### config.mk
export PLATFORM = asap7
export DESIGN_NAME = lsu
export DESIGN_NICKNAME = d
export VERILOG_FILES = /design/src/rtl/lsu.sv
export SDC_FILE = /design/constraint.sdc
export NUM_CORES = 1
export LEC_CHECK = 0
export BUFFER_PORTS_ARGS = -buffer_cell BUFx3_ASAP7_75t_R
export CAP_MARGIN = 0
export CORE_MARGIN = 1
export CORE_UTILIZATION = 47
export CORNER = BC
export CTS_BUF_LIST = BUFx8_ASAP7_75t_R
export DETAILED_ROUTE_END_ITERATION = 7
export HOLD_SLACK_MARGIN = 5.0
export PLACE_DENSITY = 0.79
export SETUP_SLACK_MARGIN = 10.0
export SYNTH_ARGS = -nofsm -noshare
export SYNTH_HDL_FRONTEND = slang
export SYNTH_SLANG_ARGS = --single-unit
### constraint.sdc
# times in ps, capacitances in fF
create_clock -name clk_i -period 220 [get_ports clk_i]
set_input_delay 22 -clock clk_i [delete_from_list [all_inputs] [get_ports clk_i]]
set_output_delay 22 -clock clk_i [all_outputs]
set_load 5 [all_outputs]
### src/rtl/lsu.sv
// Load/store unit: turns a load or store into one registered req/gnt/rvalid
// data-bus transaction, stalls the core meanwhile and formats load data.
module lsu #(
  parameter int unsigned TIMEOUT_CYCLES = 255,
  parameter int unsigned OP_INFO_WIDTH  = 8,
  parameter int unsigned OP_LOAD        = 0,
  parameter int unsigned OP_STORE       = 1,
  localparam int unsigned XLEN          = 32
) (
  input  logic                     clk_i,
  input  logic                     rst_i,
  input  logic                     valid_i,
  input  logic [OP_INFO_WIDTH-1:0] opcode_info_i,
  input  logic [2:0]               funct3_i,
  input  logic [XLEN-1:0]          addr_i,
  input  logic [XLEN-1:0]          store_data_i,
  output logic                     stall_o,
  output logic [XLEN-1:0]          mem_rd_wdata_o,
  output logic                     misalign_o,
  output logic                     bus_err_o,
  output logic                     dbus_req_o,
  output logic                     dbus_we_o,
  output logic [XLEN-1:0]          dbus_addr_o,
  output logic [3:0]               dbus_be_o,
  output logic [XLEN-1:0]          dbus_wdata_o,
  input  logic                     dbus_gnt_i,
  input  logic                     dbus_rvalid_i,
  input  logic [XLEN-1:0]          dbus_rdata_i
);

  localparam int unsigned CNT_W   = (TIMEOUT_CYCLES > 1) ? $clog2(TIMEOUT_CYCLES + 1) : 1;
  localparam int unsigned TO_LAST = (TIMEOUT_CYCLES == 0) ? 0 : TIMEOUT_CYCLES - 1;

  typedef enum logic [1:0] {ST_IDLE, ST_REQ, ST_WAIT, ST_DONE} state_e;

  state_e            state_q, state_d;
  logic              is_load, is_store, mem_op, misalign, accept;
  logic              timeout_hit, abort;
  logic [1:0]        size;
  logic [3:0]        be_c;
  logic [XLEN-1:0]   wdata_c;
  logic [CNT_W-1:0]  cnt_q;
  logic [XLEN-1:0]   rdata_q;
  logic              load_q, uns_q;
  logic [1:0]        size_q, lane_q;
  logic [7:0]        ld_byte;
  logic [15:0]       ld_half;
  logic              unused_op_bits;

  assign unused_op_bits = ^opcode_info_i;

  // Access decode: size 00 byte, 01 half, 1x word (undefined encodings act as word)
  assign is_load  = opcode_info_i[OP_LOAD];
  assign is_store = opcode_info_i[OP_STORE];
  assign mem_op   = valid_i & (is_load | is_store);
  assign size     = funct3_i[1] ? 2'b10 : funct3_i[1:0];
  assign misalign = ((size == 2'b01) & addr_i[0]) | ((size == 2'b10) & (|addr_i[1:0]));
  assign accept   = (state_q == ST_IDLE) & mem_op & ~misalign;

  always_comb begin
    be_c    = 4'b1111;
    wdata_c = store_data_i;
    case (size)
      2'b00: begin
        be_c    = 4'b0001 << addr_i[1:0];
        wdata_c = {4{store_data_i[7:0]}};
      end
      2'b01: begin
        be_c    = addr_i[1] ? 4'b1100 : 4'b0011;
        wdata_c = {2{store_data_i[15:0]}};
      end
      default: ;
    endcase
  end

  // A response arriving in the timeout cycle still completes normally
  assign timeout_hit = (TIMEOUT_CYCLES != 0) && (cnt_q == CNT_W'(TO_LAST)) &&
                       ((state_q == ST_REQ) || (state_q == ST_WAIT));
  assign abort       = timeout_hit & ~((state_q == ST_WAIT) & dbus_rvalid_i);

  always_ff @(posedge clk_i or posedge rst_i) begin
    if (rst_i) state_q <= ST_IDLE;
    else       state_q <= state_d;
  end

  always_comb begin
    state_d = state_q;
    case (state_q)
      ST_IDLE: if (accept) state_d = ST_REQ;
      ST_REQ: begin
        if (timeout_hit)     state_d = ST_DONE;
        else if (dbus_gnt_i) state_d = ST_WAIT;
      end
      ST_WAIT: if (dbus_rvalid_i || timeout_hit) state_d = ST_DONE;
      default: state_d = ST_IDLE;
    endcase
  end

  // Bus-side registers and the captured access attributes
  always_ff @(posedge clk_i or posedge rst_i) begin
    if (rst_i) begin
      dbus_req_o   <= 1'b0;
      dbus_we_o    <= 1'b0;
      dbus_addr_o  <= '0;
      dbus_be_o    <= '0;
      dbus_wdata_o <= '0;
      bus_err_o    <= 1'b0;
      cnt_q        <= '0;
      rdata_q      <= '0;
      load_q       <= 1'b0;
      uns_q        <= 1'b0;
      size_q       <= 2'b00;
      lane_q       <= 2'b00;
    end else begin
      dbus_req_o <= (state_d == ST_REQ);
      bus_err_o  <= abort;
      if (accept) begin
        dbus_we_o    <= ~is_load;
        dbus_addr_o  <= {addr_i[XLEN-1:2], 2'b00};
        dbus_be_o    <= be_c;
        dbus_wdata_o <= wdata_c;
        load_q       <= is_load;
        uns_q        <= funct3_i[2];
        size_q       <= size;
        lane_q       <= addr_i[1:0];
        cnt_q        <= '0;
      end else if ((state_q == ST_REQ) || (state_q == ST_WAIT)) begin
        cnt_q <= cnt_q + CNT_W'(1);
      end
      if (abort)
        rdata_q <= '0;
      else if ((state_q == ST_WAIT) && dbus_rvalid_i && load_q)
        rdata_q <= dbus_rdata_i;
    end
  end

  always_comb begin
    stall_o        = 1'b0;
    misalign_o     = 1'b0;
    mem_rd_wdata_o = '0;
    ld_byte        = 8'(rdata_q >> {lane_q, 3'b000});
    ld_half        = lane_q[1] ? rdata_q[31:16] : rdata_q[15:0];
    case (state_q)
      ST_IDLE: begin
        stall_o    = mem_op & ~misalign;
        misalign_o = mem_op & misalign;
      end
      ST_REQ, ST_WAIT: stall_o = 1'b1;
      default: ;
    endcase
    if (load_q) begin
      case (size_q)
        2'b00:   mem_rd_wdata_o = {{24{~uns_q & ld_byte[7]}}, ld_byte};
        2'b01:   mem_rd_wdata_o = {{16{~uns_q & ld_half[15]}}, ld_half};
        default: mem_rd_wdata_o = rdata_q;
      endcase
    end
  end

endmodule

==> flow_summary_export.csv, run 1 <==
group,metric,value,unit
run_status,status,"finished with violations",
run_status,failed_checks,"setup timing",
power_and_ir_drop,sequential_share_of_power,28.5,%
setup_path,worstPathRequired,198,ps
yosys,post-synth-top-area-fraction,46.29,%
yosys,synth_compound_area_share,25.40,%
sta,finalSetupTns,-503.1,ps
placement,final_gp_congestion,0.5814,
placement,placed_cells,1110,
floorplanning,die_width,16.28,um
sta,hold_viol,0,
routing,routed.top_layer,"M5",
sta,layout_worst_path_cycle_share,109.6,%
sta,fin_worst_skew,3.744,ps
worst_hold_path,hold_path_cells,3,
routing,m3_wirelength,1217,um
final_layout,finish.net_count,1281,
routing,m4_routed_length,369,um
power_and_ir_drop,cell_internal_pwr,3.488,mW
cts,cell_chosen_for_the_clock_root,"BUFx8_ASAP7_75t_R",
global_routing,global_route.usage.total,11.19,%
yosys,syn_inst,706,
routing,route.antenna.remaining_nets,0,
yosys,ys_warn_count,1,
yosys,synthXorXnorAreaFrac,0.5021,%
setup_path,crit_fanout,8,
final_layout,layout_cell_share_with_drive_strength_beyond_1,51.10,%
cts,clock_tree.buffer_depth,2,
cts,cts.reportedPaths.clkPinSlew,11,ps
floorplanning,floorplan.io_pins,217,
flow_run,max_capacitance_violation_count,0,
sta,clock.fmax,4149,MHz
placement,estimated_wirelength_of_the_detail_placed_design,1736,um
placement,place_worst_setup_slack,0.2532,ps
routing,wl_per_cell,1.946,um
yosys,synth.largest_area_cell,"DFFASRHQNx1_ASAP7_75t_R",
routing,detailedRoute.firstPassIterationCount,4,
setup_path,cp_slowest_cell,"DFFASRHQNx1_ASAP7_75t_R",
sta,finalSetupViolCount,32,
power_and_ir_drop,p_total,5.897,mW
sta,final.hold.worst_slack,6.950,ps
setup_path,timing.reg2reg.setup_slack,15,ps
setup_path,worst_ep_arrival_time,219,ps
sta,tightest_slew,84.82,ps
routing,drt_drc_violations_left,0,
yosys,synth-simple-area-share,18.58,%
setup_path,path_cells,"BUFx3 -> NAND2x1 -> OA211x2 -> OA211x2 -> AO21x1 -> BUFx3",
global_routing,global_route.overflow_total,0,
setup_path,crit-reg2reg-launch,"state_q[0]",
floorplanning,die_h,16.28,um
floorplanning,die_area,265.0,um2
cts,worstSkewPairLatency,47,ps
floorplanning,fp-row-count,52,
routing,via_count,8372,
power_and_ir_drop,switching_share_of_total_power,40.85,%
power_and_ir_drop,p_leak,77.22,nW
sta,final.setup.worst_slack,-21.05,ps
routing,first_iter_violations,248,
setup_path,worst_setup_path_end_kind,"primary output",
sta,maxSlewViolCount,0,
final_layout,antenna_cells_inserted,0,
setup_path,reg2reg_to,"rdata_q[28]",
routing,drt-m2-wl,810,um
routing,routed_wl,2502,um
global_routing,global_route_wire_length_before_repair,3797,um
power_and_ir_drop,comb_power_share,58.3,%
yosys,synth-seq-cells,117,
power_and_ir_drop,clock_power_share,13.2,%
yosys,synth_area_leaders,"DFFASRHQNx1_ASAP7_75t_R (46%), NAND2x1_ASAP7_75t_R (9.4%), OA21x2_ASAP7_75t_R (7.7%)",
setup_path,critical_path.max_stage_delay,45,ps
yosys,postSynth.topFlopCell,"DFFASRHQNx1_ASAP7_75t_R",
yosys,sequential_fraction_of_the_synthesis_area,46.29,%
global_routing,grt_pass1_vias,7759,
placement,buffers_added_on_ports,208,
final_layout,area_growth_syn_to_layout,43.97,%
worst_hold_path,hold_critical_path_endpoint,"rdata_q[5]",
worst_hold_path,startpoint_of_the_most_critical_hold_path,"dbus_rdata_i[5]",
yosys,synth_comb_area_leader,"compound AO/OA/AOI/OAI gates",
setup_path,timing_worst_setup_path_type,"reg2out",
floorplanning,initial_utilization,48.06,%
sta,slew-limit-headroom,73.50,%
cts,clock_sink_count,117,
yosys,synth_adder_area_share,0,%
sta,grt_setup_unrepaired,"true",
setup_path,startpoint_class_of_the_critical_path,"flop",
yosys,synth-async-reset-ratio,100.0,%
global_routing,pin_count_of_the_biggest_net_entering_global_routing,62,
cts,cts_buffers,17,
floorplanning,standard_cell_core_area,199.4,um2
sta,post-route-min-period,241.0,ps
yosys,syn_area_cell,0.1357,um2
cts,cts_tree,"done",
final_layout,final_cell_count_no_fill,1286,
yosys,cell_area_after_technology_mapping,95.82,um2
routing,drt-vias-per-instance,6.510,
worst_hold_path,worstHoldPathType,"in2reg",
power_and_ir_drop,switching_power,2.409,mW
power_and_ir_drop,worst_ir_drop_vdd,14650,uV
yosys,ys_types,29,
cts,h-tree-depth,4,
power_and_ir_drop,cellPowerDensity,42750,mW/mm2
setup_path,rr_worst_depth,6,
[worst max-delay path, delay by kind of cell, from the launching register on]
kind / cells / cell delay [ps]
AO/OA/AOI/OAI: 3 / 81
flip-flops: 1 / 45
buffers and inverters: 2 / 37
AND/OR/NAND/NOR: 1 / 8
[final cells by class]
cell class	count	area (um2)
Inverter	113	5.001
Tap cell	104	3.033
Clock buffer	20	3.499
Clock inverter	12	0.9331
Multi-Input combinational cell	423	42.82
Sequential cell	117	44.35
Tie cell	119	5.205
Fill cell	961	61.44
Timing Repair Buffer	378	33.11
[cells in the final DEF (no fill, tap or decap), drive strengths merged, types with 2 or more instances in the layout]
| cell type | instances |
|---|---|
| AND2 | 14 |
| AND3 | 20 |
| AO21 | 23 |
| AO22 | 9 |
| AO221 | 8 |
| AO32 | 8 |
| AOI21 | 26 |
| BUF | 398 |
| DFFASRHQN | 117 |
| INV | 125 |
| NAND2 | 103 |
| NOR2 | 14 |
| OA21 | 72 |
| OA211 | 62 |
| OAI21 | 7 |
| OR2 | 34 |
| OR3 | 4 |
| OR4 | 8 |
| OR5 | 3 |
| TIEHI | 117 |
| TIELO | 2 |
| XNOR2 | 2 |
[state kept, by name, summed over array words and instances, names as in the netlist]
register and flops:
load_q 1, dbus_addr_o 30, lane_q 2, cnt_q 8
size_q 2, state_q 2, dbus_we_o 1, bus_err_o 1
dbus_req_o 1, dbus_be_o 4, uns_q 1, dbus_wdata_o 32
rdata_q 32
[repair_timing]
| action | 4_1_cts | 5_1_grt |
|---|---|---|
| hold buffers | 109 | 16 |
| endpoints found under the setup margin | 34 | 60 |
| gates cloned | 1 | 3 |
| pin swaps | 6 | 8 |
| setup buffers | 7 | 8 |
| endpoints found under the hold margin | 123 | 16 |
| resized for setup | 9 | 20 |
[Yosys cell counts, types with 3 or more instances]
library cell / count
OAI21x1_ASAP7_75t_R: 7
INVx1_ASAP7_75t_R: 113
AND2x2_ASAP7_75t_R: 14
OR2x2_ASAP7_75t_R: 34
AOI21x1_ASAP7_75t_R: 26
AO221x1_ASAP7_75t_R: 8
AO22x1_ASAP7_75t_R: 9
OA211x2_ASAP7_75t_R: 61
NOR2x1_ASAP7_75t_R: 14
OR3x1_ASAP7_75t_R: 4
NAND2x1_ASAP7_75t_R: 103
DFFASRHQNx1_ASAP7_75t_R: 117
AND3x1_ASAP7_75t_R: 20
AO32x1_ASAP7_75t_R: 8
OA21x2_ASAP7_75t_R: 72
BUFx2_ASAP7_75t_R: 50
AO21x1_ASAP7_75t_R: 23
OR5x1_ASAP7_75t_R: 3
OR4x1_ASAP7_75t_R: 8
[kinds of logic after synthesis]
logic type	after synthesis
other	2
XOR/XNOR	3
AND/OR/NAND/NOR	201
AO/OA/AOI/OAI	218
flip-flops	117
buffers and inverters	165
[per-layer routing]
| metal | vias to the layer above | global-route usage, % |
|---|---|---|
| M7 | - | 0 |
| M4 | 117 | 5.923 |
| M3 | 671 | 22.11 |
| M2 | 4435 | 23.46 |
| M1 | 3149 | - |
| M6 | 0 | 0 |
| M5 | 0 | 3.553 |
[per-stage QoR]
step	utilization (%)	instance area (um2)
after CTS	67.64	134.9
after global routing	69.19	138.0
after global placement	60.94	121.5
after detailed placement	60.94	121.5
after floorplan	-	101.0
final	69.19	138.0
[worst max path at each step]
| stage | start | to | slack (ps) |
|---|---|---|---|
| 2_1_floorplan | size_q[0] | mem_rd_wdata_o[21] | 8 |
| 3_3_place_gp | lane_q[1] | mem_rd_wdata_o[10] | 1 |
| 3_5_place_dp | lane_q[1] | mem_rd_wdata_o[10] | 0.3 |
| 4_1_cts | lane_q[1] | mem_rd_wdata_o[31] | -22 |
| 5_1_grt | lane_q[1] | mem_rd_wdata_o[31] | -27 |
| 6_report | lane_q[1] | mem_rd_wdata_o[31] | -21 |
[power groups by stage]
stage | Clock, mW | Sequential (mW) | Combinational (mW)
6_report | 0.776 | 1.68 | 3.44
4_1_cts | 0.783 | 1.68 | 3.29
2_1_floorplan | 0 | 1.65 | 2.32
3_5_place_dp | 0 | 1.71 | 3.17
3_3_place_gp | 0 | 1.70 | 3.15
5_1_grt | 0.809 | 1.70 | 3.55
(Power assumes the default switching activity.)
==> run 2: changes to the inputs <==
--- a/config.mk
+++ b/config.mk
@@ -5,15 +5,18 @@
 export SDC_FILE = /design/constraint.sdc
 export NUM_CORES = 1
 export LEC_CHECK = 0
+export ABC_AREA = 1
 export BUFFER_PORTS_ARGS = -buffer_cell BUFx3_ASAP7_75t_R
 export CAP_MARGIN = 0
+export CELL_PAD_IN_SITES_DETAIL_PLACEMENT = 1
+export CELL_PAD_IN_SITES_GLOBAL_PLACEMENT = 2
 export CORE_MARGIN = 1
-export CORE_UTILIZATION = 47
+export CORE_UTILIZATION = 31
 export CORNER = BC
 export CTS_BUF_LIST = BUFx8_ASAP7_75t_R
 export DETAILED_ROUTE_END_ITERATION = 7
 export HOLD_SLACK_MARGIN = 5.0
-export PLACE_DENSITY = 0.79
+export PLACE_DENSITY = 0.81
 export SETUP_SLACK_MARGIN = 10.0
 export SYNTH_ARGS = -nofsm -noshare
 export SYNTH_HDL_FRONTEND = slang
==> flow_summary_export.csv, run 2 <==
group,metric,value,unit
power_and_ir_drop,cell_internal_pwr,3.106,mW
power_and_ir_drop,sequential_share_of_power,29.3,%
run_status,status,"finished with violations",
power_and_ir_drop,switching_power,2.429,mW
routing,first_iter_violations,113,
cts,clock_tree.buffer_depth,2,
placement,final_gp_congestion,0.5571,
yosys,sequential_fraction_of_the_synthesis_area,45.82,%
yosys,postSynth.topFlopCell,"DFFASRHQNx1_ASAP7_75t_R",
setup_path,worst_setup_path_end_kind,"primary output",
yosys,yosys-top-cells-count,"NAND2x1_ASAP7_75t_R (124), DFFASRHQNx1_ASAP7_75t_R (117), INVx1_ASAP7_75t_R (109)",
routing,drt_drc_violations_left,0,
cts,cts.reportedPaths.clkPinSlew,12,ps
flow_run,max_capacitance_violation_count,0,
yosys,ys_warn_count,1,
global_routing,global_route.usage.total,8.575,%
sta,hold_viol,0,
cts,cts_buffers,17,
yosys,synth_most_common_cell,"NAND2x1_ASAP7_75t_R",
sta,finalSetupViolCount,32,
final_layout,top_regs,"dbus_wdata_o x32, rdata_q x32, dbus_addr_o x30",
cts,h-tree-depth,4,
placement,estimated_wirelength_of_the_detail_placed_design,1910,um
routing,wl_per_cell,1.942,um
floorplanning,floorplan.io_pins,217,
power_and_ir_drop,worst_ir_drop_vdd,7113,uV
global_routing,pin_count_of_the_biggest_net_entering_global_routing,42,
final_layout,area_growth_syn_to_layout,46.78,%
placement,placed_cells,1164,
yosys,cell_area_after_technology_mapping,96.80,um2
worst_hold_path,worstHoldPathType,"in2reg",
final_layout,antenna_cells_inserted,0,
setup_path,crit_fanout,8,
power_and_ir_drop,clock_power_share,13.8,%
final_layout,commonest_cells_after_routing_fill_and_taps_aside,"BUFx3_ASAP7_75t_R (240), BUFx2_ASAP7_75t_R (167), NAND2x1_ASAP7_75t_R (122)",
yosys,syn_area_cell,0.1354,um2
cts,cts_tree,"done",
power_and_ir_drop,p_leak,76.05,nW
floorplanning,die_width,19.67,um
cts,clock_sink_count,117,
cts,worstSkewPairLatency,48,ps
final_layout,layout_cell_share_with_drive_strength_beyond_1,45.58,%
floorplanning,die_h,19.67,um
setup_path,worst_ep_arrival_time,217,ps
floorplanning,die_area,386.9,um2
power_and_ir_drop,switching_share_of_total_power,43.88,%
routing,routed_wl,2668,um
sta,clock.fmax,4179,MHz
yosys,post-synth-top-area-fraction,45.82,%
sta,layout_worst_path_cycle_share,108.8,%
setup_path,startpoint_class_of_the_critical_path,"flop",
global_routing,grt_pass1_vias,8004,
cts,cell_chosen_for_the_clock_root,"BUFx8_ASAP7_75t_R",
routing,via_count,8030,
routing,route.antenna.remaining_nets,0,
placement,buffers_added_on_ports,208,
final_layout,finish.utilization,45.99,%
sta,final.setup.worst_slack,-19.31,ps
power_and_ir_drop,cellPowerDensity,38960,mW/mm2
floorplanning,standard_cell_core_area,309.0,um2
final_layout,finish.net_count,1343,
power_and_ir_drop,comb_power_share,56.9,%
sta,slew-limit-headroom,67.09,%
yosys,synth.largest_area_cell,"DFFASRHQNx1_ASAP7_75t_R",
yosys,synth_area_leaders,"DFFASRHQNx1_ASAP7_75t_R (46%), NAND2x1_ASAP7_75t_R (11%), OA21x2_ASAP7_75t_R (6.7%)",
floorplanning,fp-row-count,65,
sta,fin_worst_skew,3.031,ps
floorplanning,initial_utilization,31.33,%
sta,tightest_slew,105.3,ps
yosys,syn_inst,715,
routing,drt-vias-per-instance,5.844,
global_routing,global_route.overflow_total,0,
yosys,synth-async-reset-ratio,100.0,%
final_layout,final_cell_count_no_fill,1374,
yosys,synth-seq-cells,117,
placement,place_worst_setup_slack,2.415,ps
sta,post-route-min-period,239.3,ps
setup_path,worstPathRequired,198,ps
sta,maxSlewViolCount,0,
run_status,failed_checks,"setup timing",
yosys,ys_types,31,
global_routing,global_route_wire_length_before_repair,4170,um
final_layout,layout_commonest_cell,"BUFx3_ASAP7_75t_R",
sta,grt_setup_unrepaired,"true",
routing,detailedRoute.firstPassIterationCount,2,
setup_path,timing_worst_setup_path_type,"reg2out",
run 2: worst paths after layout:
path                            slack [ps]     startpoint                 end  cells past startpoint
worst max-delay path                   -19      lane_q[0]  mem_rd_wdata_o[13]                      8
worst min-delay path                     8  dbus_rvalid_i          state_q[0]                      4
worst max register to register          16     state_q[0]     dbus_addr_o[17]                      6
worst min register to register          38    rdata_q[10]         rdata_q[10]                      1
max in group asynchronous              132          rst_i     dbus_wdata_o[0]                      5
min in group asynchronous               13          rst_i     dbus_addr_o[14]                      4
run 2: final cells by class:
class	count	area [um2]
Timing Repair Buffer	420	35.21
Sequential cell	117	44.35
Clock inverter	15	1.283
Tap cell	130	3.791
Tie cell	119	5.205
Inverter	112	5.001
Fill cell	2154	166.9
Clock buffer	17	2.974
Multi-Input combinational cell	444	44.26
run 2: metrics by stage:
step	cell area (um2)	setup TNS, ps	hold slack (ps)	power (mW)
6_report	142.1	-492.8	8.256	5.536
5_1_grt	142.1	-760.0	6.446	5.732
4_1_cts	141.7	-544.3	6.849	5.543
3_5_place_dp	124.0	0	36.60	4.629
3_3_place_gp	124.0	0	36.50	4.609
2_1_floorplan	101.9	0	24.49	3.755
run 2: metal layers:
layer	part of all wire, %	track usage, %	vias up	wire length [um]
M1	-	-	3161	-
M2	38	18.20	4389	1024
M3	47	16.68	373	1258
M4	11	4.762	107	290
M5	3.6	2.461	0	95
M6	0	0	0	0
M7	0	0	-	0
run 2: power by group through the flow:
| stage | clock (mW) | sequential [mW] | combinational, mW |
|---|---|---|---|
| final | 0.764 | 1.62 | 3.15 |
| after global placement | 0 | 1.64 | 2.97 |
| after detailed placement | 0 | 1.65 | 2.98 |
| after global routing | 0.800 | 1.65 | 3.29 |
| after floorplan | 0 | 1.60 | 2.15 |
| after CTS | 0.776 | 1.63 | 3.14 |
run 2: repair_timing:
| action | 4_1_cts | 5_1_grt |
|---|---|---|
| hold endpoints to repair | 126 | 0 |
| pin swaps | 2 | 1 |
| setup buffers | 7 | 3 |
| gates cloned | 1 | 0 |
| endpoints found under the setup margin | 33 | 51 |
| gates resized for setup | 10 | 4 |
| hold buffers | 167 | 0 |
run 2: cell families after synthesis:
family                 Yosys count  synth area share, %
AND/OR/NAND/NOR                228                21.03
AO/OA/AOI/OAI                  213                23.95
buffers and inverters          152                8.616
flip-flops                     117                45.82
XOR/XNOR                         3               0.4971
other                            2              0.09038
run 2: worst max-delay path: stages (launching register included):
cell and delay [ps]:
DFFASRHQNx1_ASAP7_75t_R 43, INVx1_ASAP7_75t_R 17, AOI21x1_ASAP7_75t_R 10, NAND2x1_ASAP7_75t_R 13
AOI21x1_ASAP7_75t_R 13, BUFx3_ASAP7_75t_R 18, NAND2x2_ASAP7_75t_R 20, AOI21x1_ASAP7_75t_R 12
BUFx3_ASAP7_75t_R 22
==> run 3: changes to the inputs <==
--- a/config.mk
+++ b/config.mk
@@ -17,7 +17,9 @@
 export DETAILED_ROUTE_END_ITERATION = 7
 export HOLD_SLACK_MARGIN = 5.0
 export PLACE_DENSITY = 0.81
+export RECOVER_POWER = 100
 export SETUP_SLACK_MARGIN = 10.0
+export SLEW_MARGIN = 40
 export SYNTH_ARGS = -nofsm -noshare
 export SYNTH_HDL_FRONTEND = slang
 export SYNTH_SLANG_ARGS = --single-unit
==> flow_summary_export.csv, run 3 (synthesis gave the netlist of run 2 again) <==
group,metric,value,unit
run_status,status,"finished with violations",
run_status,failed_checks,"setup timing",
global_routing,grt_pass1_vias,8004,
global_routing,global_route_wire_length_before_repair,4170,um
placement,place_worst_setup_slack,2.415,ps
setup_path,crit_fanout,8,
setup_path,timing.critical_path.mode_cell,"AOI21x1_ASAP7_75t_R",
floorplanning,initial_utilization,31.33,%
final_layout,finish.net_count,1343,
final_layout,final_cell_count_no_fill,1374,
final_layout,antenna_cells_inserted,0,
power_and_ir_drop,switching_power,2.416,mW
power_and_ir_drop,clock_power_share,14.1,%
setup_path,cp_num_buf_inv,3,
floorplanning,die_area,386.9,um2
routing,wl_per_cell,1.943,um
floorplanning,standard_cell_core_area,309.0,um2
setup_path,worst_ep_arrival_time,218,ps
cts,clock_sink_count,117,
setup_path,critical_path.max_stage_delay,43,ps
setup_path,worstPathRequired,198,ps
sta,grt_setup_unrepaired,"true",
cts,cts.reportedPaths.clkPinSlew,12,ps
routing,detailedRoute.firstPassIterationCount,3,
final_layout,area_growth_syn_to_layout,45.01,%
power_and_ir_drop,comb_power_share,56.0,%
sta,tightest_slew,235.9,ps
flow_run,max_capacitance_violation_count,0,
global_routing,pin_count_of_the_biggest_net_entering_global_routing,42,
cts,clock_tree.buffer_depth,2,
final_layout,top_regs,"dbus_wdata_o x32, rdata_q x32, dbus_addr_o x30",
placement,buffers_added_on_ports,208,
setup_path,timing.reg2reg.setup_slack,0.5,ps
sta,maxSlewViolCount,0,
final_layout,fillCellCount,2190,
cts,cts_buffers,17,
power_and_ir_drop,p_total,5.424,mW
setup_path,path_cells,"INVx1 -> AOI21x1 -> NAND2x1 -> AOI21x1 -> BUFx3 -> NAND2x2 -> AOI21x1 -> BUFx3",
sta,final.setup.worst_slack,-19.75,ps
cts,worstSkewPairLatency,48,ps
sta,hold_viol,0,
final_layout,commonest_cells_after_routing_fill_and_taps_aside,"BUFx2_ASAP7_75t_R (251), BUFx3_ASAP7_75t_R (163), NAND2x1_ASAP7_75t_R (123)",
routing,m4_routed_length,287,um
final_layout,layout_commonest_cell,"BUFx2_ASAP7_75t_R",
power_and_ir_drop,worst_ir_drop_vdd,7078,uV
sta,clock.fmax,4171,MHz
routing,drt-vias-per-instance,5.860,
routing,first_iter_violations,108,
global_routing,global_route.overflow_total,0,
placement,estimated_wirelength_of_the_detail_placed_design,1910,um
power_and_ir_drop,switching_share_of_total_power,44.54,%
floorplanning,die_width,19.67,um
routing,drt-m2-wl,1021,um
setup_path,timing_worst_setup_path_type,"reg2out",
routing,route.antenna.remaining_nets,0,
power_and_ir_drop,sequential_share_of_power,29.9,%
sta,finalSetupViolCount,32,
final_layout,finish.utilization,45.43,%
floorplanning,die_h,19.67,um
routing,routed_wl,2670,um
floorplanning,fp-row-count,65,
placement,placed_cells,1164,
placement,final_gp_congestion,0.5571,
sta,slew-limit-headroom,26.27,%
power_and_ir_drop,cell_internal_pwr,3.008,mW
sta,final.hold.worst_slack,8.319,ps
cts,h-tree-depth,4,
cts,cts_tree,"done",
routing,m3_wirelength,1268,um
setup_path,cp_slowest_cell,"DFFASRHQNx1_ASAP7_75t_R",
final_layout,layout_cell_share_with_drive_strength_beyond_1,45.42,%
sta,fin_worst_skew,2.899,ps
routing,drt_drc_violations_left,0,
floorplanning,floorplan.io_pins,217,
power_and_ir_drop,p_leak,73.02,nW
global_routing,global_route.usage.total,8.575,%
power_and_ir_drop,cellPowerDensity,38640,mW/mm2
setup_path,startpoint_class_of_the_critical_path,"flop",
sta,post-route-min-period,239.8,ps
worst_hold_path,worstHoldPathType,"in2reg",
setup_path,worst_setup_path_end_kind,"primary output",
routing,via_count,8051,
cts,cell_chosen_for_the_clock_root,"BUFx8_ASAP7_75t_R",
setup_path,crit_family,"buffers and inverters",
sta,layout_worst_path_cycle_share,109.0,%
## run 3: per-stage QoR
stage / setup TNS (ps) / instance area (um2)
3_5_place_dp: 0 / 124.0
3_3_place_gp: 0 / 124.0
5_1_grt: -824.8 / 140.4
6_report: -503.9 / 140.4
4_1_cts: -544.3 / 141.7
2_1_floorplan: 0 / 101.9
## run 3: worst paths after layout
kind / start / cells past startpoint / to
setup reg to reg: state_q[0] / 6 / dbus_addr_o[17]
hold reg to reg: rdata_q[8] / 1 / rdata_q[8]
min in group asynchronous: rst_i / 4 / dbus_addr_o[14]
setup / recovery: lane_q[0] / 8 / mem_rd_wdata_o[13]
hold / removal: dbus_rvalid_i / 4 / state_q[0]
max in group asynchronous: rst_i / 5 / dbus_wdata_o[13]
## run 3: power by group through the flow
stage          registers [mW]  logic (mW)  clock network (mW)
2_1_floorplan            1.60        2.15                   0
6_report                 1.62        3.04               0.763
3_3_place_gp             1.64        2.97                   0
5_1_grt                  1.65        3.17               0.800
4_1_cts                  1.63        3.14               0.776
3_5_place_dp             1.65        2.98                   0
## run 3: per-layer routing
layer	share of wire [%]	GRT usage (%)	up-vias
M4	11	4.762	106
M3	47	16.68	371
M1	-	-	3161
M5	3.5	2.461	0
M6	0	0	0
M7	0	0	-
M2	38	18.20	4413
## run 3: final cells by class
type	count	area, um2	area share [%]
sequential	117	44.35	31.60
multi-input combinational	444	44.21	31.49
timing repair buffer	420	33.58	23.92
tie	119	5.205	3.708
inverter	112	4.972	3.542
tap	130	3.791	2.701
clock buffer	17	2.974	2.119
clock inverter	15	1.283	0.9141
## run 3: what timing repair did
action	4_1_cts	5_1_grt
gates resized for setup	10	4
gates cloned	1	0
endpoints found under the hold margin	126	0
setup buffers	7	3
hold buffers	167	0
setup endpoints to repair	33	51
pin swaps	2	1
## run 3: worst reg2reg max path, stage delays in order (launching register included)
cell,delay [ps]
DFFASRHQNx1_ASAP7_75t_R,51
AND3x1_ASAP7_75t_R,21
AND2x2_ASAP7_75t_R,21
NAND2x1_ASAP7_75t_R,12
BUFx3_ASAP7_75t_R,38
NAND2x1_ASAP7_75t_R,45
OA21x2_ASAP7_75t_R,18
